Note: the PDK is modified. The flow below ran on ASAP7 with modified .lib files, in which the cells' delays, pin capacitances and power were randomly rescaled. The results are therefore not those of the original ASAP7. The other PDK files (.lef, .gds, wire RC) are unchanged.

<file path="src/rtl/arb_pkg.sv">
// Shared types and default sizing for the round-robin arbiter.
package arb_pkg;

    typedef enum logic {
        IDLE  = 1'b0,
        GRANT = 1'b1
    } arb_state_t;

    localparam int unsigned ARB_N_DEF        = 4;
    localparam int unsigned ARB_MAX_HOLD_DEF = 8;

endpackage

</file>
<file path="src/rtl/rr_pick.sv">
// Combinational rotate-and-priority-encode: first set request at or after
// start (wrapping), optionally skipping one excluded index.
module rr_pick #(
    parameter int unsigned N   = 4,
    parameter int unsigned IDW = $clog2(N)
) (
    input  logic [N-1:0]   req,
    input  logic [IDW-1:0] start,
    input  logic           excl_en,
    input  logic [IDW-1:0] excl_idx,
    output logic           valid,
    output logic [N-1:0]   onehot,
    output logic [IDW-1:0] idx
);

    logic [N-1:0]   masked;
    logic [IDW-1:0] cand;

    always_comb begin
        masked = req;
        valid  = 1'b0;
        onehot = '0;
        idx    = '0;
        cand   = '0;
        if (excl_en) begin
            masked[excl_idx] = 1'b0;
        end
        for (int unsigned i = 0; i < N; i++) begin
            cand = IDW'((32'(start) + i) % N);
            if (!valid && masked[cand]) begin
                valid        = 1'b1;
                onehot[cand] = 1'b1;
                idx          = cand;
            end
        end
    end

endmodule

</file>
<file path="src/rtl/rr_arbiter.sv">
// N-way round-robin arbiter with registered one-hot grant and zero-bubble handoff.
// Define RR_ARB_TIMEOUT_EN to force rotation after MAX_HOLD consecutive grant cycles.
module rr_arbiter
    import arb_pkg::*;
#(
    parameter int unsigned N        = ARB_N_DEF,
    parameter int unsigned MAX_HOLD = ARB_MAX_HOLD_DEF,
    parameter int unsigned IDW      = $clog2(N)
) (
    input  logic           clk,
    input  logic           rst,
    input  logic [N-1:0]   req,
    output logic [N-1:0]   gnt,
    output logic [IDW-1:0] gnt_id,
    output logic           busy,
    output logic           preempt
);

    if ((N < 2) || (N > 16) || (MAX_HOLD < 2)) begin : g_bad_cfg
        $error("rr_arbiter: unsupported N or MAX_HOLD");
    end

    arb_state_t     state, state_n;
    logic [N-1:0]   gnt_n;
    logic [IDW-1:0] gnt_id_n;
    logic [IDW-1:0] rr_ptr, rr_ptr_n;
    logic [IDW-1:0] succ;
    logic           busy_n;

    logic           idle_valid, hand_valid;
    logic [N-1:0]   idle_oh, hand_oh;
    logic [IDW-1:0] idle_idx, hand_idx;

`ifdef RR_ARB_TIMEOUT_EN
    localparam int unsigned HW = $clog2(MAX_HOLD + 1);
    logic [HW-1:0] hold_cnt, hold_n;
    logic          preempt_n;
`endif

    assign succ = IDW'((32'(gnt_id) + 32'd1) % N);

    rr_pick #(.N(N), .IDW(IDW)) u_idle_pick (
        .req      (req),
        .start    (rr_ptr),
        .excl_en  (1'b0),
        .excl_idx ({IDW{1'b0}}),
        .valid    (idle_valid),
        .onehot   (idle_oh),
        .idx      (idle_idx)
    );

    // Handoff pick: scan from the owner's successor, owner excluded.
    rr_pick #(.N(N), .IDW(IDW)) u_hand_pick (
        .req      (req),
        .start    (succ),
        .excl_en  (1'b1),
        .excl_idx (gnt_id),
        .valid    (hand_valid),
        .onehot   (hand_oh),
        .idx      (hand_idx)
    );

    always_ff @(posedge clk) begin
        if (rst) begin
            state    <= IDLE;
            gnt      <= '0;
            gnt_id   <= '0;
            busy     <= 1'b0;
            rr_ptr   <= '0;
`ifdef RR_ARB_TIMEOUT_EN
            hold_cnt <= '0;
            preempt  <= 1'b0;
`endif
        end else begin
            state    <= state_n;
            gnt      <= gnt_n;
            gnt_id   <= gnt_id_n;
            busy     <= busy_n;
            rr_ptr   <= rr_ptr_n;
`ifdef RR_ARB_TIMEOUT_EN
            hold_cnt <= hold_n;
            preempt  <= preempt_n;
`endif
        end
    end

`ifndef RR_ARB_TIMEOUT_EN
    assign preempt = 1'b0;
`endif

    always_comb begin
        state_n   = state;
        gnt_n     = gnt;
        gnt_id_n  = gnt_id;
        rr_ptr_n  = rr_ptr;
`ifdef RR_ARB_TIMEOUT_EN
        hold_n    = hold_cnt;
        preempt_n = 1'b0;
`endif
        case (state)
            IDLE: begin
                if (idle_valid) begin
                    state_n  = GRANT;
                    gnt_n    = idle_oh;
                    gnt_id_n = idle_idx;
`ifdef RR_ARB_TIMEOUT_EN
                    hold_n   = HW'(1);
`endif
                end
            end
            GRANT: begin
                if (!req[gnt_id]) begin
                    rr_ptr_n = succ;
                    if (hand_valid) begin
                        gnt_n    = hand_oh;
                        gnt_id_n = hand_idx;
`ifdef RR_ARB_TIMEOUT_EN
                        hold_n   = HW'(1);
`endif
                    end else begin
                        state_n  = IDLE;
                        gnt_n    = '0;
                        gnt_id_n = '0;
`ifdef RR_ARB_TIMEOUT_EN
                        hold_n   = '0;
`endif
                    end
                end
`ifdef RR_ARB_TIMEOUT_EN
                // At the hold limit the owner yields only if someone else is waiting.
                else if (hold_cnt == HW'(MAX_HOLD)) begin
                    if (hand_valid) begin
                        rr_ptr_n  = succ;
                        gnt_n     = hand_oh;
                        gnt_id_n  = hand_idx;
                        hold_n    = HW'(1);
                        preempt_n = 1'b1;
                    end
                end else begin
                    hold_n = hold_cnt + HW'(1);
                end
`endif
            end
            default: state_n = IDLE;
        endcase
        busy_n = |gnt_n;
    end

    a_gnt_ok: assert property (@(posedge clk) disable iff (rst)
        $onehot0(gnt) && (busy ? (gnt == (N'(1) << gnt_id)) : (gnt_id == '0)));

endmodule

</file>
<file path="config.mk">
export PLATFORM = asap7
export DESIGN_NAME = rr_arbiter
export DESIGN_NICKNAME = d
export VERILOG_FILES = /design/src/rtl/arb_pkg.sv /design/src/rtl/rr_pick.sv /design/src/rtl/rr_arbiter.sv
export SDC_FILE = /design/constraint.sdc
export NUM_CORES = 1
export LEC_CHECK = 0
export BC_NLDM_LIB_FILES = /design/modified/asap7sc7p5t_AO_RVT_FF_nldm_211120.lib /design/modified/asap7sc7p5t_INVBUF_RVT_FF_nldm_220122.lib /design/modified/asap7sc7p5t_OA_RVT_FF_nldm_211120.lib /design/modified/asap7sc7p5t_SIMPLE_RVT_FF_nldm_211120.lib /design/modified/asap7sc7p5t_SEQ_RVT_FF_nldm_220123.lib
export BUFFER_PORTS_ARGS = -buffer_cell BUFx2_ASAP7_75t_R
export CAP_MARGIN = 20
export CORE_MARGIN = 2
export CORE_UTILIZATION = 60
export CORNER = BC
export DETAILED_ROUTE_END_ITERATION = 7
export HOLD_SLACK_MARGIN = 10.0
export PLACE_DENSITY = 0.95
export SKIP_CTS_REPAIR_TIMING = 1
export SYNTH_ARGS = -nofsm -noshare
export SYNTH_HDL_FRONTEND = slang
export SYNTH_SLANG_ARGS = --single-unit
</file>
<file path="constraint.sdc">
# times in ps, capacitances in fF
create_clock -name clk -period 480 [get_ports clk]
set_clock_uncertainty 5 [all_clocks]
set_input_delay 0 -clock clk [delete_from_list [all_inputs] [get_ports clk]]
set_output_delay 0 -clock clk [all_outputs]
set_load 1 [all_outputs]
</file>
<file path="asap7_excerpts/config.mk">
# From asap7/config.mk (excerpt)
# A value set with ?= is a default, which the design's own settings replace.
export DONT_USE_CELLS          = *x1p*_ASAP7* *xp*_ASAP7*
export DONT_USE_CELLS          += SDF* ICG*
export IO_PLACER_H             ?= M4
export IO_PLACER_V             ?= M5
export MIN_ROUTING_LAYER       ?= M2
export MIN_CLK_ROUTING_LAYER   ?= M4
export MAX_ROUTING_LAYER       ?= M7
</file>
<file path="asap7_excerpts/tech.lef">
# From asap7/lef/asap7_tech_1x_201209.lef (excerpt)
LAYER M1
  TYPE ROUTING ;
  DIRECTION VERTICAL ;
  PITCH 0.036 ;
  WIDTH 0.018 ;
END M1
LAYER M2
  TYPE ROUTING ;
  DIRECTION HORIZONTAL ;
  WIDTH 0.018 ;
  PITCH 0.045 0.036 ;
END M2
LAYER M3
  TYPE ROUTING ;
  DIRECTION VERTICAL ;
  PITCH 0.036 ;
  WIDTH 0.018 ;
END M3
LAYER M4
  TYPE ROUTING ;
  DIRECTION HORIZONTAL ;
  PITCH 0.048 ;
  WIDTH 0.024 ;
END M4
LAYER M5
  TYPE ROUTING ;
  DIRECTION VERTICAL ;
  PITCH 0.048 ;
  WIDTH 0.024 ;
END M5
LAYER M6
  TYPE ROUTING ;
  DIRECTION HORIZONTAL ;
  PITCH 0.064 ;
  WIDTH 0.032 ;
END M6
LAYER M7
  TYPE ROUTING ;
  DIRECTION VERTICAL ;
  PITCH 0.064 ;
  WIDTH 0.032 ;
  TYPE ROUTING ;
  DIRECTION VERTICAL ;
END M7
# From asap7/lef/asap7sc7p5t_28_R_1x_220121a.lef (excerpt)
SITE asap7sc7p5t
  CLASS CORE ;
  SIZE 0.054 BY 0.270 ;
END asap7sc7p5t
</file>
<file path="asap7_excerpts/setRC.tcl">
# From asap7/setRC.tcl (excerpt)
# Resistance in kohm and capacitance in fF, per um of wire. Final timing uses extracted values instead.
set_layer_rc -layer M2 -resistance 4.62311E-02 -capacitance 1.84542E-01
set_layer_rc -layer M3 -resistance 3.63251E-02 -capacitance 1.53955E-01
set_layer_rc -layer M4 -resistance 2.03083E-02 -capacitance 1.89434E-01
set_layer_rc -layer M5 -resistance 1.93005E-02 -capacitance 1.71593E-01
set_layer_rc -layer M6 -resistance 1.18619E-02 -capacitance 1.76146E-01
set_layer_rc -layer M7 -resistance 1.25311E-02 -capacitance 1.47030E-01
set_wire_rc -signal -resistance 3.23151E-02 -capacitance 1.73323E-01
set_wire_rc -clock -resistance 5.13971E-02 -capacitance 1.44549E-01
</file>
<file path="asap7_excerpts/modified/cells.lib">
/* Modified .lib (not the original ASAP7 values) */
/* An excerpt, not the whole library; the values are the modified ones that the flow read. It holds,
   for a selection of cell families, the type with the most instances after synthesis of run 1. Some
   cells of the worst setup path after layout of run 1 are included. Some of that path's arcs have
   their delay table, with only the index points near the path's slews and loads. Of an arc's
   conditions, only those that set its delay on the path are kept. Further tables are examples, with
   their first few index points only. All files have the units and conditions of the first. Other
   cells, attributes and tables are omitted. */
/* /design/modified/asap7sc7p5t_AO_RVT_FF_nldm_211120.lib (modified) */
library (asap7sc7p5t_AO_RVT_FF_nldm_211120) {
  delay_model : table_lookup;
  capacitive_load_unit (1,ff);
  leakage_power_unit : "1pW";
  time_unit : "1ps";
  voltage_unit : "1V";
  nom_voltage : 0.77;
  lu_table_template (delay_template_7x7_x1) {
    variable_1 : input_net_transition;
    variable_2 : total_output_net_capacitance;
  }
  power_lut_template (power_template_7x7_x1) {
    variable_1 : input_transition_time;
    variable_2 : total_output_net_capacitance;
  }
  cell (AO21x1_ASAP7_75t_R) {
    area : 0.08748;
    leakage_power () {
      value : 85.2957;
    }
    pin (Y) {
      direction : output;
      function : "(A1 * A2) + (B)";
      timing () {
        related_pin : "A1";
        timing_sense : positive_unate;
        timing_type : combinational;
        cell_rise (delay_template_7x7_x1) {
          index_1 ("5, 10, 20");
          index_2 ("0.72, 1.44");
          values ( \
            "18.0891, 21.4261", \
            "19.3771, 22.7196", \
            "21.5096, 24.9133" \
          );
        }
      }
      internal_power () {
        related_pin : "B";
        when : "(!A1 * !A2)";
        rise_power (power_template_7x7_x1) {
          index_1 ("5, 10");
          index_2 ("0.72, 1.44");
          values ( \
            "0.16816, 0.176071", \
            "0.160086, 0.166595" \
          );
        }
      }
    }
    pin (A1) {
      direction : input;
      capacitance : 0.663409;
    }
    pin (A2) {
      direction : input;
      capacitance : 0.678565;
    }
    pin (B) {
      direction : input;
      capacitance : 0.678875;
    }
  }
}
/* /design/modified/asap7sc7p5t_INVBUF_RVT_FF_nldm_220122.lib (modified) */
library (asap7sc7p5t_INVBUF_RVT_FF_nldm_211120) {
  lu_table_template (delay_template_7x7_x1) {
    variable_1 : input_net_transition;
    variable_2 : total_output_net_capacitance;
  }
  cell (BUFx2_ASAP7_75t_R) {
    area : 0.0729;
    leakage_power () {
      value : 59.1454;
    }
    pin (Y) {
      direction : output;
      function : "A";
      timing () {
        related_pin : "A";
        timing_sense : positive_unate;
        timing_type : combinational;
        cell_rise (delay_template_7x7_x1) {
          index_1 ("5, 10, 20");
          index_2 ("1.44, 2.88");
          values ( \
            "13.603, 16.0545", \
            "15.2375, 17.6828", \
            "18.1342, 20.5642" \
          );
        }
      }
    }
    pin (A) {
      direction : input;
      capacitance : 0.69245;
    }
  }
  cell (INVx1_ASAP7_75t_R) {
    area : 0.04374;
    leakage_power () {
      value : 22.179;
    }
    pin (Y) {
      direction : output;
      function : "!A";
      timing () {
        related_pin : "A";
        timing_sense : negative_unate;
        timing_type : combinational;
        cell_rise (delay_template_7x7_x1) {
          index_1 ("5, 10");
          index_2 ("0.72, 1.44");
          values ( \
            "8.59726, 11.8663", \
            "11.0438, 14.6499" \
          );
        }
      }
    }
    pin (A) {
      direction : input;
      capacitance : 0.635856;
    }
  }
}
/* /design/modified/asap7sc7p5t_OA_RVT_FF_nldm_211120.lib (modified) */
library (asap7sc7p5t_OA_RVT_FF_nldm_211120) {
  lu_table_template (delay_template_7x7_x1) {
    variable_1 : input_net_transition;
    variable_2 : total_output_net_capacitance;
  }
  power_lut_template (power_template_7x7_x1) {
    variable_1 : input_transition_time;
    variable_2 : total_output_net_capacitance;
  }
  cell (OA211x2_ASAP7_75t_R) {
    area : 0.11664;
    leakage_power () {
      value : 157.114;
    }
    pin (Y) {
      direction : output;
      function : "(A1 * B * C) + (A2 * B * C)";
      timing () {
        related_pin : "A1";
        timing_sense : positive_unate;
        timing_type : combinational;
        cell_fall (delay_template_7x7_x1) {
          index_1 ("10, 20, 40");
          index_2 ("1.44, 2.88, 5.76");
          values ( \
            "21.9791, 24.6089, 28.8782", \
            "24.0051, 26.619, 30.8767", \
            "27.8528, 30.5173, 34.8103" \
          );
        }
      }
      timing () {
        related_pin : "B";
        timing_sense : positive_unate;
        timing_type : combinational;
        when : "(A1 * !A2 * C)";
        cell_rise (delay_template_7x7_x1) {
          index_1 ("20, 40, 80");
          index_2 ("2.88, 5.76");
          values ( \
            "24.4523, 28.9406", \
            "27.6156, 32.1631", \
            "32.1175, 36.7179" \
          );
        }
      }
      internal_power () {
        related_pin : "C";
        when : "(!A1 * A2 * B)";
        rise_power (power_template_7x7_x1) {
          index_1 ("5, 10");
          index_2 ("1.44, 2.88");
          values ( \
            "0.343457, 0.352435", \
            "0.340272, 0.348947" \
          );
        }
      }
    }
    pin (A1) {
      direction : input;
      capacitance : 0.524931;
    }
    pin (A2) {
      direction : input;
      capacitance : 0.553306;
    }
    pin (B) {
      direction : input;
      capacitance : 0.423906;
    }
    pin (C) {
      direction : input;
      capacitance : 0.433843;
    }
  }
}
/* /design/modified/asap7sc7p5t_SIMPLE_RVT_FF_nldm_211120.lib (modified) */
library (asap7sc7p5t_SIMPLE_RVT_FF_nldm_250407) {
  lu_table_template (delay_template_7x7) {
    variable_1 : input_net_transition;
    variable_2 : total_output_net_capacitance;
  }
  cell (AND2x2_ASAP7_75t_R) {
    area : 0.08748;
    cell_leakage_power : 130.687;
    leakage_power () {
      value : 130.687;
    }
    pin (Y) {
      direction : output;
      function : "(A * B)";
      timing () {
        related_pin : "A";
        timing_sense : positive_unate;
        timing_type : combinational;
        cell_rise (delay_template_7x7) {
          index_1 ("5, 10, 20");
          index_2 ("1.44, 2.88, 5.76");
          values ( \
            "22.2829, 26.0984, 32.6802", \
            "23.7702, 27.5821, 34.1552", \
            "26.4246, 30.2567, 36.8492" \
          );
        }
      }
    }
    pin (A) {
      direction : input;
      capacitance : 0.497664;
    }
    pin (B) {
      direction : input;
      capacitance : 0.50777;
    }
  }
  cell (NAND2x1_ASAP7_75t_R) {
    area : 0.08748;
    cell_leakage_power : 78.8646;
    leakage_power () {
      value : 78.8646;
    }
    pin (Y) {
      direction : output;
      function : "(!A) + (!B)";
    }
    pin (A) {
      direction : input;
      capacitance : 1.2732;
    }
    pin (B) {
      direction : input;
      capacitance : 1.27505;
    }
  }
  cell (NAND2x2_ASAP7_75t_R) {
    area : 0.1458;
    pin (Y) {
      direction : output;
      function : "(!A) + (!B)";
      timing () {
        related_pin : "A";
        timing_sense : negative_unate;
        timing_type : combinational;
        cell_rise (delay_template_7x7) {
          index_1 ("40, 80, 160");
          index_2 ("1.44, 2.88, 5.76");
          values ( \
            "26.0401, 31.0085, 39.5342", \
            "35.7449, 42.2142, 53.4221", \
            "50.4483, 59.0332, 73.7673" \
          );
        }
      }
    }
    pin (A) {
      direction : input;
      capacitance : 2.47693;
    }
    pin (B) {
      direction : input;
      capacitance : 2.62168;
    }
  }
  cell (NOR2x1_ASAP7_75t_R) {
    area : 0.08748;
    cell_leakage_power : 53.2126;
    leakage_power () {
      value : 53.2126;
    }
    pin (Y) {
      direction : output;
      function : "(!A * !B)";
    }
    pin (A) {
      direction : input;
      capacitance : 1.08944;
    }
    pin (B) {
      direction : input;
      capacitance : 1.10419;
    }
  }
  cell (NOR2x2_ASAP7_75t_R) {
    area : 0.1458;
    pin (Y) {
      direction : output;
      function : "(!A * !B)";
      timing () {
        related_pin : "B";
        timing_sense : negative_unate;
        timing_type : combinational;
        cell_fall (delay_template_7x7) {
          index_1 ("10, 20");
          index_2 ("2.88, 5.76, 11.52");
          values ( \
            "13.2289, 18.305, 28.1448", \
            "16.6363, 22.6754, 32.6578" \
          );
        }
      }
    }
    pin (A) {
      direction : input;
      capacitance : 2.10831;
    }
    pin (B) {
      direction : input;
      capacitance : 2.22658;
    }
  }
  cell (OR3x1_ASAP7_75t_R) {
    area : 0.08748;
    cell_leakage_power : 78.6312;
    leakage_power () {
      value : 78.6312;
    }
    pin (Y) {
      direction : output;
      function : "(A) + (B) + (C)";
    }
    pin (A) {
      direction : input;
      capacitance : 0.601399;
    }
    pin (B) {
      direction : input;
      capacitance : 0.564132;
    }
    pin (C) {
      direction : input;
      capacitance : 0.594567;
    }
  }
  cell (OR4x1_ASAP7_75t_R) {
    area : 0.10206;
    pin (Y) {
      direction : output;
      function : "(A) + (B) + (C) + (D)";
      timing () {
        related_pin : "D";
        timing_sense : positive_unate;
        timing_type : combinational;
        cell_fall (delay_template_7x7) {
          index_1 ("10, 20, 40");
          index_2 ("0.72, 1.44");
          values ( \
            "46.5021, 51.592", \
            "49.1681, 54.2719", \
            "53.3747, 58.5868" \
          );
        }
      }
    }
    pin (A) {
      direction : input;
      capacitance : 0.604376;
    }
    pin (B) {
      direction : input;
      capacitance : 0.564553;
    }
    pin (C) {
      direction : input;
      capacitance : 0.563347;
    }
    pin (D) {
      direction : input;
      capacitance : 0.580008;
    }
  }
  cell (TIELOx1_ASAP7_75t_R) {
    area : 0.04374;
    cell_leakage_power : 1.86036;
    leakage_power () {
      value : 1.86036;
    }
    pin (L) {
      direction : output;
      function : "0";
    }
  }
  cell (XOR2x2_ASAP7_75t_R) {
    area : 0.16038;
    cell_leakage_power : 126.176;
    leakage_power () {
      value : 126.176;
    }
    pin (Y) {
      direction : output;
      function : "(A * !B) + (!A * B)";
      timing () {
        related_pin : "A";
        timing_sense : non_unate;
        timing_type : combinational;
        cell_rise (delay_template_7x7) {
          index_1 ("5, 10, 20");
          index_2 ("1.44, 2.88, 5.76");
          values ( \
            "24.6444, 27.4026, 32.0978", \
            "26.2099, 28.9724, 33.6667", \
            "28.9324, 31.6973, 36.3945" \
          );
        }
      }
    }
    pin (A) {
      direction : input;
      capacitance : 0.946035;
    }
    pin (B) {
      direction : input;
      capacitance : 1.02765;
    }
  }
}
/* /design/modified/asap7sc7p5t_SEQ_RVT_FF_nldm_220123.lib (modified) */
library (asap7sc7p5t_SEQ_RVT_FF_nldm_220123) {
  lu_table_template (delay_template_7x7) {
    variable_1 : input_net_transition;
    variable_2 : total_output_net_capacitance;
  }
  power_lut_template (passive_power_template_7x1) {
    variable_1 : input_transition_time;
  }
  cell (DFFHQNx1_ASAP7_75t_R) {
    area : 0.2916;
    leakage_power () {
      value : 134.121;
    }
    pin (QN) {
      direction : output;
      function : "IQN";
      timing () {
        related_pin : "CLK";
        timing_sense : non_unate;
        timing_type : rising_edge;
        cell_fall (delay_template_7x7) {
          index_1 ("10, 20, 40");
          index_2 ("5.76, 11.52, 23.04");
          values ( \
            "76.3724, 98.0738, 138.166", \
            "80.3602, 102.106, 142.156", \
            "86.1222, 107.853, 147.922" \
          );
        }
      }
    }
    pin (CLK) {
      direction : input;
      capacitance : 0.652512;
      internal_power () {
        when : "(!D * !QN)";
        fall_power (passive_power_template_7x1) {
          index_1 ("5, 10");
          values ( \
            "1.2336, 1.22364" \
          );
        }
      }
    }
    pin (D) {
      direction : input;
      capacitance : 0.776687;
    }
    ff (IQN,IQNN) {
      clocked_on : "CLK";
      next_state : "!D";
    }
  }
}
</file>
The following results are with the modified .lib, not the original.
Yosys cells after proc, flatten, opt, wreduce, memory -nomap -nowiden
Index checks and enable logic that the tools add are counted.
{"block": "word_totals", "wordCells": 138, "inputBits": 6, "out_inout_bits": 8, "ff_bits": 10}
{"block": "classes", "add_sub_neg": 7, "n_reduce_logical": 24, "muxes": 72, "n_eq_ne": 2, "order_cmp": 18, "bitwise": 10}
{"op": "two-way mux 4 bit", "n": 11}
{"op": "two-way mux 1 bit", "n": 29}
{"op": "< comparator 2 x 3 -> 1 bit, second input constant", "n": 9}
{"op": "bitwise OR 4 bit", "n": 6}
{"op": "two-way mux 2 bit", "n": 11}
{"op": "binary-select mux 1 bit (select 2 bit)", "n": 9}
{"op": "demux 1 bit (select 2 bit)", "n": 9}
{"op": "greater-or-equal comparator 2 x 1 -> 1 bit, second input constant", "n": 9}
{"op": "logical AND 1 bit", "n": 15}
{"op": "adder 2 bit, second input constant", "n": 4}
{"op": "one-hot mux 4 bit (2 select lines)", "n": 1}
{"op": "adder 2 x 1 -> 2 bit, second input constant", "n": 3}
{"op": "zero test 1 bit", "n": 6}
{"op": "bitwise AND 4 bit", "n": 1}
{"op": "!= test 2 bit, second input constant", "n": 2}
{"op": "NOT 4 bit", "n": 1}
{"op": "one-hot mux 2 bit (2 select lines)", "n": 1}
{"op": "AND reduction 2 bit", "n": 2}
{"op": "OR reduction 4 bit", "n": 1}
{"op": "NOT 1 bit", "n": 2}
{"op": "one-hot mux 1 bit (2 select lines)", "n": 1}

Depth between registers and ports, before layout
Gate-level depths: netlist of run 1.
{"block": "depth", "word_depth": 22, "mapped_depth": 9, "mapped_depth_nobuf": 6}

By module
Synthesis of run 1 repeated with hierarchy kept, for this count alone.
{"block": "hier_totals", "hier_cells": 225, "area_unflattened_um2": 25.063}
{"module": "rr_arbiter", "n_inst": 1, "area_each_um2": 11.212, "seq_area_each_um2": 2.916, "cells_per_inst": 93}
{"module": "rr_pick at u_idle_pick", "n_inst": 1, "area_each_um2": 8.865, "seq_area_each_um2": 0.000, "cells_per_inst": 86}
{"module": "rr_pick at u_hand_pick", "n_inst": 1, "area_each_um2": 4.986, "seq_area_each_um2": 0.000, "cells_per_inst": 46}

Worst setup path after synthesis of run 1
Ideal clock, no wire load.
{"block": "synth_timing", "kind": "register to register", "startpoint": "register gnt_id[0]", "endpoint": "register busy", "synth_period_minus_slack_ps": 323.3, "n_path_buf": 2, "setup_time_ps": 19.0, "t_required_ps": 456.0, "arrival_ps": 299.3, "slack_ps": 156.7, "path_stages_with_launch": 9, "cell_sequence": "DFFHQNx1 > NAND2x2 > OA211x2 > NOR2x2 > OR2x2 > BUFx3 > OA211x2 > BUFx6f > OR4x1"}
{"block": "synth_between", "elab_chain_cells": 22, "word_cells_on_any_way": 62, "cone_classes": "add/sub (4); order compare (10); mux (31); bitwise (5); reduce/logical (12)"}
{"item": "start: declaration", "line_no": "rr_arbiter.sv:14", "text": "output logic [IDW-1:0] gnt_id,"}
{"item": "start signal: assignment", "line_no": "rr_arbiter.sv:77", "text": "gnt_id <= gnt_id_n;"}
{"item": "branches (longest 19 deep; another with < comparator 2 x 3 -> 1 bit)"}
{"item": "two-way mux 4 bit *", "line_no": "rr_arbiter.sv:112", "text": "if (!req[gnt_id]) begin"}
{"item": "one-hot mux 4 bit (2 select lines) *", "line_no": "rr_arbiter.sv:100", "text": "case (state)"}
{"item": "OR reduction 4 bit *", "line_no": "rr_arbiter.sv:146", "text": "busy_n = |gnt_n;"}
{"item": "end signal: assignment", "line_no": "rr_arbiter.sv:78", "text": "busy <= busy_n;"}
{"item": "end: declaration", "line_no": "rr_arbiter.sv:15", "text": "output logic busy,"}
Every way passes the cells marked *. The select of a mux whose other input is x is not followed.
A chain may end at the register's enable or synchronous reset.

Final worst setup path of run 1
Same ends and word-level chain as after synthesis.

Cells and area after synthesis of run 1, for the excerpt's cell types
{"cell": "OA211x2", "n": 13, "area_um2": 1.516}
{"cell": "INVx1", "n": 13, "area_um2": 0.569}
{"cell": "AO21x1", "n": 12, "area_um2": 1.050}
{"cell": "DFFHQNx1", "n": 10, "area_um2": 2.916}
{"cell": "OR3x1", "n": 8, "area_um2": 0.700}
{"cell": "NAND2x1", "n": 7, "area_um2": 0.612}
{"cell": "AND2x2", "n": 5, "area_um2": 0.437}
{"cell": "NOR2x1", "n": 5, "area_um2": 0.437}
{"cell": "BUFx2", "n": 5, "area_um2": 0.364}
{"cell": "OR4x1", "n": 2, "area_um2": 0.204}
{"cell": "XOR2x2", "n": 1, "area_um2": 0.160}
{"cell": "NAND2x2", "n": 1, "area_um2": 0.146}
{"cell": "NOR2x2", "n": 1, "area_um2": 0.146}
{"cell": "TIELOx1", "n": 1, "area_um2": 0.044}
{"cell": "other types (17)", "n": 42, "area_um2": 4.943}
{"cell": "total", "n": 126, "area_um2": 14.245}

Slew, load and delay along the final worst setup path of run 1
Extracted parasitics: loads include the wires, and delays are computed at the effective capacitance, not at the whole load.
{"block": "layout_launch", "kind": "register to register", "launch_clock_arrival_ps": 32.9}
{"cell": "DFFHQNx1", "pins": "CLK -> QN", "edge_in_out": "rise -> fall", "wire_delay_in_ps": 0.0, "in_slew_ps": 18.4, "output_load_fF": 14.09, "arc_delay_ps": 109.7}
{"cell": "NAND2x2", "pins": "A -> Y", "edge_in_out": "fall -> rise", "wire_delay_in_ps": 1.2, "in_slew_ps": 119.0, "output_load_fF": 2.80, "arc_delay_ps": 49.9}
{"cell": "OA211x2", "pins": "B -> Y", "edge_in_out": "rise -> rise", "wire_delay_in_ps": 0.1, "in_slew_ps": 52.3, "output_load_fF": 3.09, "arc_delay_ps": 29.2}
{"cell": "NOR2x2", "pins": "B -> Y", "edge_in_out": "rise -> fall", "wire_delay_in_ps": 0.3, "in_slew_ps": 16.6, "output_load_fF": 5.44, "arc_delay_ps": 20.3}
{"cell": "OR2x2", "pins": "B -> Y", "edge_in_out": "fall -> fall", "wire_delay_in_ps": 0.4, "in_slew_ps": 28.0, "output_load_fF": 6.44, "arc_delay_ps": 53.0}
{"cell": "OA211x2", "pins": "A1 -> Y", "edge_in_out": "fall -> fall", "wire_delay_in_ps": 0.2, "in_slew_ps": 38.8, "output_load_fF": 1.53, "arc_delay_ps": 27.7}
{"cell": "OR4x1", "pins": "D -> Y", "edge_in_out": "fall -> fall", "wire_delay_in_ps": 0.1, "in_slew_ps": 10.7, "output_load_fF": 0.81, "arc_delay_ps": 47.3}
{"block": "layout_capture", "arrival_ps": 372.6, "t_required_ps": 505.7, "slack_ps": 133.1}

The following results are with the modified .lib, not the original.
==> results of run 1 <==
==> cell type report <==
type,count,share of cell area
inverter,16,0.0494
tap,34,0.0634
multi-input combinational,87,0.597
tie,1,0.00280
sequential,10,0.187
clock buffer,4,0.0215
timing repair buffer,17,0.0793
==> cells in the final DEF (no fill, tap or decap), types with 2 or more instances in the layout <==
| cell type | instances |
|---|---|
| DFFHQNx1 | 10 |
| INVx1 | 13 |
| AOI211x1 | 3 |
| OR3x1 | 8 |
| OAI21x1 | 2 |
| NAND2x1 | 7 |
| NOR2x1 | 5 |
| OR5x1 | 2 |
| AO221x1 | 5 |
| INVx2 | 2 |
| AO21x1 | 12 |
| BUFx2 | 20 |
| OA211x2 | 13 |
| AND3x1 | 4 |
| AOI21x1 | 2 |
| OR4x1 | 2 |
| AND2x2 | 5 |
| AO32x1 | 3 |
| OA21x2 | 6 |
| AND5x1 | 2 |
==> worst paths after layout <==
path | start | end | slack [ps]
worst max-delay path | gnt_id[0] | busy | 133
worst min-delay path | rst | gnt[3] | 18
worst max register to register | gnt_id[0] | busy | 133
worst min register to register | gnt[1] | gnt[1] | 83
==> state kept, by name (all words and copies together), names as in the netlist <==
register,cells
gnt,4
gnt_id,2
rr_ptr,2
busy,1
state,1
==> where the power goes <==
part | switching (mW) | internal (mW)
clock | 0.0139 | 0.0125
combinational | 0.0261 | 0.0372
sequential | 0.00997 | 0.0643
total | 0.0500 | 0.114
==> layer usage <==
metal	routed length [um]	share of wire
M4	34	0.11
M3	163	0.53
M6	0	0
M5	5	0.016
M7	0	0
M2	107	0.35
==> metrics by stage <==
| stage | utilization | power, mW | setup slack [ps] |
|---|---|---|---|
| floorplan | - | 0.132 | 157 |
| global route | 0.709 | 0.168 | 122 |
| global placement | 0.677 | 0.137 | 133 |
| detailed placement | 0.677 | 0.138 | 125 |
| finish | 0.709 | 0.164 | 133 |
| CTS | 0.692 | 0.162 | 135 |
==> kinds of logic (layout without fill, tap and decap cells) <==
kind of cell | Yosys count | after routing | share of synthesized area
AO/OA/AOI/OAI | 48 | 48 | 0.392
XOR/XNOR | 1 | 1 | 0.0113
buffers and inverters | 28 | 37 | 0.137
flip-flops | 10 | 10 | 0.205
other | 1 | 1 | 0.00307
AND/OR/NAND/NOR | 38 | 38 | 0.252
==> worst max-delay path: stages (launching register included) <==
cell and delay, ps:
DFFHQNx1 110, NAND2x2 50, OA211x2 29, NOR2x2 20
OR2x2 53, OA211x2 28, OR4x1 47
==> qor.txt, run 1 <==
Synth area leaders - DFFHQNx1 20%, OA211x2 11%, AO21x1 7.4%, AO221x1 5.1%, OR3x1 4.9%
RSZ-0062 raised after global routing - false
drt initial violations - 102
final worst-path cycle share - 0.723
GRT overflow - 0
Pleak - 9.07 nW
largest net degree at the start of global routing - 17
WS Path Type - reg -> reg
top cells by count, synth - 13 x INVx1, 13 x OA211x2, 12 x AO21x1
Worst Tran Pin Value - 137 ps
CP arrival - 373 ps
area of the multi-input gates - 9.33 um^2
hold path cells - 5
power per cell area - 10500 mW/mm^2
final WL - 310 um
worst vdd ir - 5.64 mV
Max FO, Critical Path - 16
maximum clock frequency - 2880 MHz
number of remaining DRC errors - 0
# Max-Cap Violations - 0
Critical Path RT - 506 ps
Synth async-reset ratio - 0
IO buf count - 12
syn avg cell area - 0.113 um^2
synthesized cell area - 14.2 um^2
M2 Track Usage GR - 0.100
crit end category - register
clk slew on worst S/H paths - 19 ps
DIE HEIGHT - 8.87 um
H-tree lvl count - 1
Initial Utilization - 0.646
via count - 1257
Worst-Skew Late Latency - 33 ps
die area - 78.7 um^2
n_diodes - 0
setup_tns - 0 ps
dpl cells - 160
Site Rows - 17
Final Setup Violations - 0
Hold Path Class - in -> reg
Placed Instance Area - 14.9 um^2
vias in the first global route - 1113
Final Non-Filler Cells - 169
placer congestion estimate - 0.503
Final Critical Period - 347 ps
I/O Pins - 14
post-route ant nets - 0
TritonCTS clock tree - built
global-route wire length before repair - 497 um
Yosys warnings - 1
Syn-to-layout area delta - 9.72%
grt peak-use layer - M3
crit start category - register
hpwl dp - 237 um
top cell type's share of synthesized area - 0.205
Slew HR - 0.570
register bit total from synthesis - 10
Synth Net Count - 132
status - finished, final reports clean
sequential area share after synthesis - 0.205
number of library cell types mapped by synthesis - 31
Hold WS - 17.6 ps
Via-to-Cell Ratio - 7.44
FF+latch area - 2.92 um^2
GRT Total Usage - 0.0468
design area - 15.6 um^2
number of buffers created by CTS - 3
CTS max path bufs - 2
share of layout cells above drive strength 1 - 0.385
GR Util M3 - 0.101
post-synth top area cell - DFFHQNx1
# fillers - 116
clk sink count - 10
M4 Use GR - 0.0125
nets@finish - 142
Die Span X - 8.87 um
DRT Pass-1 Iters - 2
WL per Instance - 1.83 um
Core ar. - 22.1 um^2
clock root buffer - BUFx2
reg2reg path depth - 6
ys flop type - DFFHQNx1
cell count after synthesis - 126
endpoints failing hold - 0
Final Max Tran Viols - 0
Power figures use the tool's default switching activity.
==> run 2, diff against run 1 <==
--- a/config.mk
+++ b/config.mk
@@ -9,11 +9,11 @@
 export BUFFER_PORTS_ARGS = -buffer_cell BUFx2_ASAP7_75t_R
 export CAP_MARGIN = 20
 export CORE_MARGIN = 2
-export CORE_UTILIZATION = 60
+export CORE_UTILIZATION = 57
 export CORNER = BC
 export DETAILED_ROUTE_END_ITERATION = 7
 export HOLD_SLACK_MARGIN = 10.0
-export PLACE_DENSITY = 0.95
+export PLACE_DENSITY = 0.91
 export SKIP_CTS_REPAIR_TIMING = 1
 export SYNTH_ARGS = -nofsm -noshare
 export SYNTH_HDL_FRONTEND = slang
==> constraint.sdc (replaced) <==
# times in ps, capacitances in fF
create_clock -name clk -period 320 [get_ports clk]
set_clock_uncertainty 5 [all_clocks]
set_input_delay 0 -clock clk [delete_from_list [all_inputs] [get_ports clk]]
set_output_delay 0 -clock clk [all_outputs]
set_load 1 [all_outputs]
The following results are with the modified .lib, not the original.
==> run 2 against run 1 <==
  * Maximum frequency rose by 17%
  * Utilization up 2.0 points
  * Routed wire length grew 6.1%
  * Largest power group is now combinational logic
  * Highest routed layer unchanged
==> qor.txt, run 2 (synthesis results as in run 1) <==
status - finished, final reports clean
most frequent cells in the layout - 20 x BUFx2, 13 x INVx1, 13 x OA211x2
reg2reg path depth - 8
Largest register FFs - 4
nets@finish - 151
Worst-Skew Late Latency - 33 ps
Hold WS - 19.0 ps
IO buf count - 12
final worst-path cycle share - 0.927
Max FO, Critical Path - 6
Core ar. - 22.6 um^2
CP arrival - 317 ps
n_diodes - 0
M4 Use GR - 0.0150
grt peak-use layer - M3
crit start category - register
Via-to-Cell Ratio - 7.16
Pwr Total - 252 uW
vias in the first global route - 1112
Largest regs - gnt: 4 flops, gnt_id: 2 flops, rr_ptr: 2 flops
M2 Track Usage GR - 0.0975
Worst Tran Pin Value - 77.2 ps
setup_tns - 0 ps
GRT overflow - 0
number of remaining DRC errors - 0
Initial Utilization - 0.632
TritonCTS clock tree - built
CTS max path bufs - 2
endpoints failing hold - 0
commonest non-fill, non-tap cell in the layout - BUFx2
crit end category - register
hold worst-path end - gnt[3]
drt initial violations - 55
WL per Instance - 1.85 um
clk sink count - 10
Final Setup Violations - 0
hold path cells - 5
post-route ant nets - 0
reg-to-reg endpoint - gnt_id[0]
final WL - 329 um
global-route wire length before repair - 503 um
fin util - 0.729
reg2reg start - gnt_id[0]
die area - 81.0 um^2
# Max-Cap Violations - 0
Syn-to-layout area delta - 15.4%
DRT Pass-1 Iters - 2
I/O Pins - 14
DIE HEIGHT - 9.00 um
H-tree lvl count - 1
Site Rows - 17
hpwl dp - 248 um
via count - 1275
WS Path Type - reg -> reg
maximum clock frequency - 3370 MHz
Critical Path RT - 341 ps
hold_sp - rst
Final Max Tran Viols - 0
Slew HR - 0.759
reg2reg setup slack - 23 ps
Die Span X - 9.00 um
Reg with most FFs - gnt
power per cell area - 15300 mW/mm^2
share of layout cells above drive strength 1 - 0.431
worst vdd ir - 5.79 mV
RSZ-0062 raised after global routing - false
Final Critical Period - 297 ps
number of buffers created by CTS - 3
clock root buffer - BUFx2
Hold Path Class - in -> reg
GRT Total Usage - 0.0478
placer congestion estimate - 0.534
GR Util M3 - 0.0995
Pleak - 9.67 nW
clk slew on worst S/H paths - 19 ps
largest net degree at the start of global routing - 17
==> run 2: per-stage QoR <==
step,cell area [um^2],instances,setup WS [ps]
after floorplan,14.3,126,4.61
after global placement,15.7,169,29.3
after detailed placement,15.7,169,24.2
after CTS,16.1,173,31.1
after global routing,16.4,178,19.1
final,16.4,178,23.4
==> run 2: final cells by class <==
cell class	count	area, um^2
Tie cell	1	0.0437
Multi-Input combinational cell	87	9.33
Clock buffer	4	0.335
Inverter	16	0.773
Fill cell	115	6.12
Timing Repair Buffer	26	2.03
Tap cell	34	0.991
Sequential cell	10	2.93
==> run 2: worst max-delay path by stage <==
stage | startpoint | to | depth (start not counted) | slack, ps
after floorplan | gnt_id[0] | busy | 8 | 5
after global placement | rr_ptr[1] | busy | 5 | 29
after detailed placement | rr_ptr[1] | busy | 5 | 24
after CTS | rr_ptr[1] | busy | 5 | 31
after global routing | gnt_id[0] | gnt_id[0] | 8 | 19
final | gnt_id[0] | gnt_id[0] | 8 | 23
==> run 2: report_power, final <==
part	switching, mW	total (mW)	internal [mW]
logic	0.0490	0.108	0.0591
clock network	0.0211	0.0398	0.0187
registers	0.00723	0.104	0.0967
==> run 2: routing by layer <==
layer / wire length, um / share of wire
M7: 0 / 0
M6: 0 / 0
M5: 10 / 0.030
M4: 46 / 0.14
M3: 166 / 0.50
M2: 106 / 0.32
==> run 2: worst max-delay path, cell delays in order (launching register included) <==
cell,delay (ps)
DFFHQNx2,81
NAND2x2,33
OA211x2,27
NOR2x2,20
OR2x2,41
BUFx3,22
OA211x2,23
AOI211x1,16
BUFx2,18
==> run 3, diff against run 2 <==
--- a/config.mk
+++ b/config.mk
@@ -13,7 +13,7 @@
 export CORNER = BC
 export DETAILED_ROUTE_END_ITERATION = 7
 export HOLD_SLACK_MARGIN = 10.0
-export PLACE_DENSITY = 0.91
+export PLACE_DENSITY = 0.82
 export SKIP_CTS_REPAIR_TIMING = 1
 export SYNTH_ARGS = -nofsm -noshare
 export SYNTH_HDL_FRONTEND = slang
The following results are with the modified .lib, not the original.
==> run 3 against run 2 <==
  * Sequential share of layout area decreased by 0.094 points
  * Non-clock buffer count increased by 1
  * Worst hold slack got worse by 2.0 ps
  * Combinational power about the same
  * Utilization increased by 0.39 points
  * Largest power group unchanged
  * Total power increased by 0.70%
  * Clock power about the same
  * Largest cell class unchanged
  * Critical endpoint unchanged
==> qor.txt, run 3 (synthesis results as in run 1) <==
status - finished, final reports clean
WL per Instance - 1.83 um
Top cell by count, worst path - OA211x2
Final Critical Period - 300 ps
GRT overflow - 0
# Max-Cap Violations - 0
final WL - 328 um
Largest register FFs - 4
reg-to-reg endpoint - gnt_id[0]
design area - 16.5 um^2
Site Rows - 17
Critical path destination - gnt_id[0]
DIE HEIGHT - 9.00 um
die area - 81.0 um^2
global-route wire length before repair - 534 um
Critical Path RT - 341 ps
worst-path cell chain - NAND2x1 -> OA211x2 -> NOR2x2 -> OR2x2 -> BUFx3 -> OA211x2 -> AOI211x1 -> BUFx2
power per cell area - 15400 mW/mm^2
via count - 1327
M3 routed WL - 170 um
reg2reg start - gnt_id[0]
crit start category - register
reg2reg setup slack - 20 ps
Pleak - 9.73 nW
Via-to-Cell Ratio - 7.41
clk slew on worst S/H paths - 19 ps
largest net degree at the start of global routing - 17
CTS max path bufs - 2
Max FO, Critical Path - 7
clk sink count - 10
n_diodes - 0
CP Launch Point - gnt_id[0]
endpoints failing hold - 0
drt initial violations - 85
Worst-Skew Late Latency - 34 ps
I/O Pins - 14
Reg with most FFs - gnt
Initial Utilization - 0.632
WS Path Type - reg -> reg
DRT Pass-1 Iters - 4
Placed Instance Area - 15.8 um^2
Worst path slowest cell - DFFHQNx2
Pwr Total - 254 uW
Slew HR - 0.691
Top Metal Used - M5
Hold Path Class - in -> reg
Largest regs - gnt: 4 flops, gnt_id: 2 flops, rr_ptr: 2 flops
Final Setup Violations - 0
GRT Total Usage - 0.0503
H-tree lvl count - 1
max incr delay on CP - 85 ps
Final Max Tran Viols - 0
clock root buffer - BUFx2
CP arrival - 321 ps
Core ar. - 22.6 um^2
worst vdd ir - 6.94 mV
maximum clock frequency - 3330 MHz
Die Span X - 9.00 um
DRT M2 WL - 106 um
number of buffers created by CTS - 3
Worst Tran Pin Value - 99.0 ps
crit end category - register
commonest non-fill, non-tap cell in the layout - BUFx2
RSZ-0062 raised after global routing - false
vias in the first global route - 1144
post-route ant nets - 0
placer congestion estimate - 0.494
most frequent cells in the layout - 20 x BUFx2, 13 x INVx1, 13 x OA211x2
share of layout cells above drive strength 1 - 0.434
IO buf count - 12
reg2reg path depth - 8
hpwl dp - 252 um
Syn-to-layout area delta - 16.0%
final worst-path cycle share - 0.937
nets@finish - 152
setup_tns - 0 ps
TritonCTS clock tree - built
M4 routed WL - 46 um
number of remaining DRC errors - 0
## run 3: where the power goes
part	internal, mW	total (mW)	switching (mW)
clock network	0.0187	0.0395	0.0208
logic	0.0607	0.109	0.0481
registers	0.0968	0.105	0.00862
total	0.176	0.254	0.0775
## run 3: layout make-up
type | instances | area [um^2]
Tie cell | 1 | 0.0437
Timing Repair Buffer | 27 | 2.11
Clock buffer | 4 | 0.335
Multi-Input combinational cell | 87 | 9.33
Fill cell | 124 | 6.04
Tap cell | 34 | 0.991
Inverter | 16 | 0.773
Sequential cell | 10 | 2.93
## run 3: through the flow
| step | util | hold WS, ps | cells | setup WS, ps |
|---|---|---|---|---|
| 2_1_floorplan | - | -8.78 | 126 | 4.61 |
| 3_3_place_gp | 0.701 | 16.9 | 170 | 26.0 |
| 3_5_place_dp | 0.701 | 17.2 | 170 | 24.5 |
| 4_1_cts | 0.716 | -21.3 | 174 | 32.4 |
| 5_1_grt | 0.732 | 17.8 | 179 | 13.4 |
| 6_report | 0.732 | 17.1 | 179 | 20.1 |
## run 3: critical path, delay by kind of cell (launching register included)
| family | cells | cell delay [ps] |
|---|---|---|
| and+or+nand+nor | 3 | 96 |
| DFF | 1 | 85 |
| AOI/OAI and AO/OA | 3 | 65 |
| buffers and inverters | 2 | 39 |
## run 3: worst min path at each step
stage	from	end	slack, ps	cells past startpoint
floorplan	rst	gnt_id[0]	-9	1
global placement	rst	gnt_id[0]	17	2
detailed placement	rst	gnt_id[0]	17	2
CTS	rst	gnt_id[0]	-21	2
global route	rst	gnt[3]	18	5
finish	req[0]	gnt[0]	17	4
## run 3: routing by layer
layer,global-route usage,vias up
M1,-,496
M2,0.110,690
M3,0.104,127
M4,0.0202,14
M5,0.00837,0
M6,0,0
M7,0,-
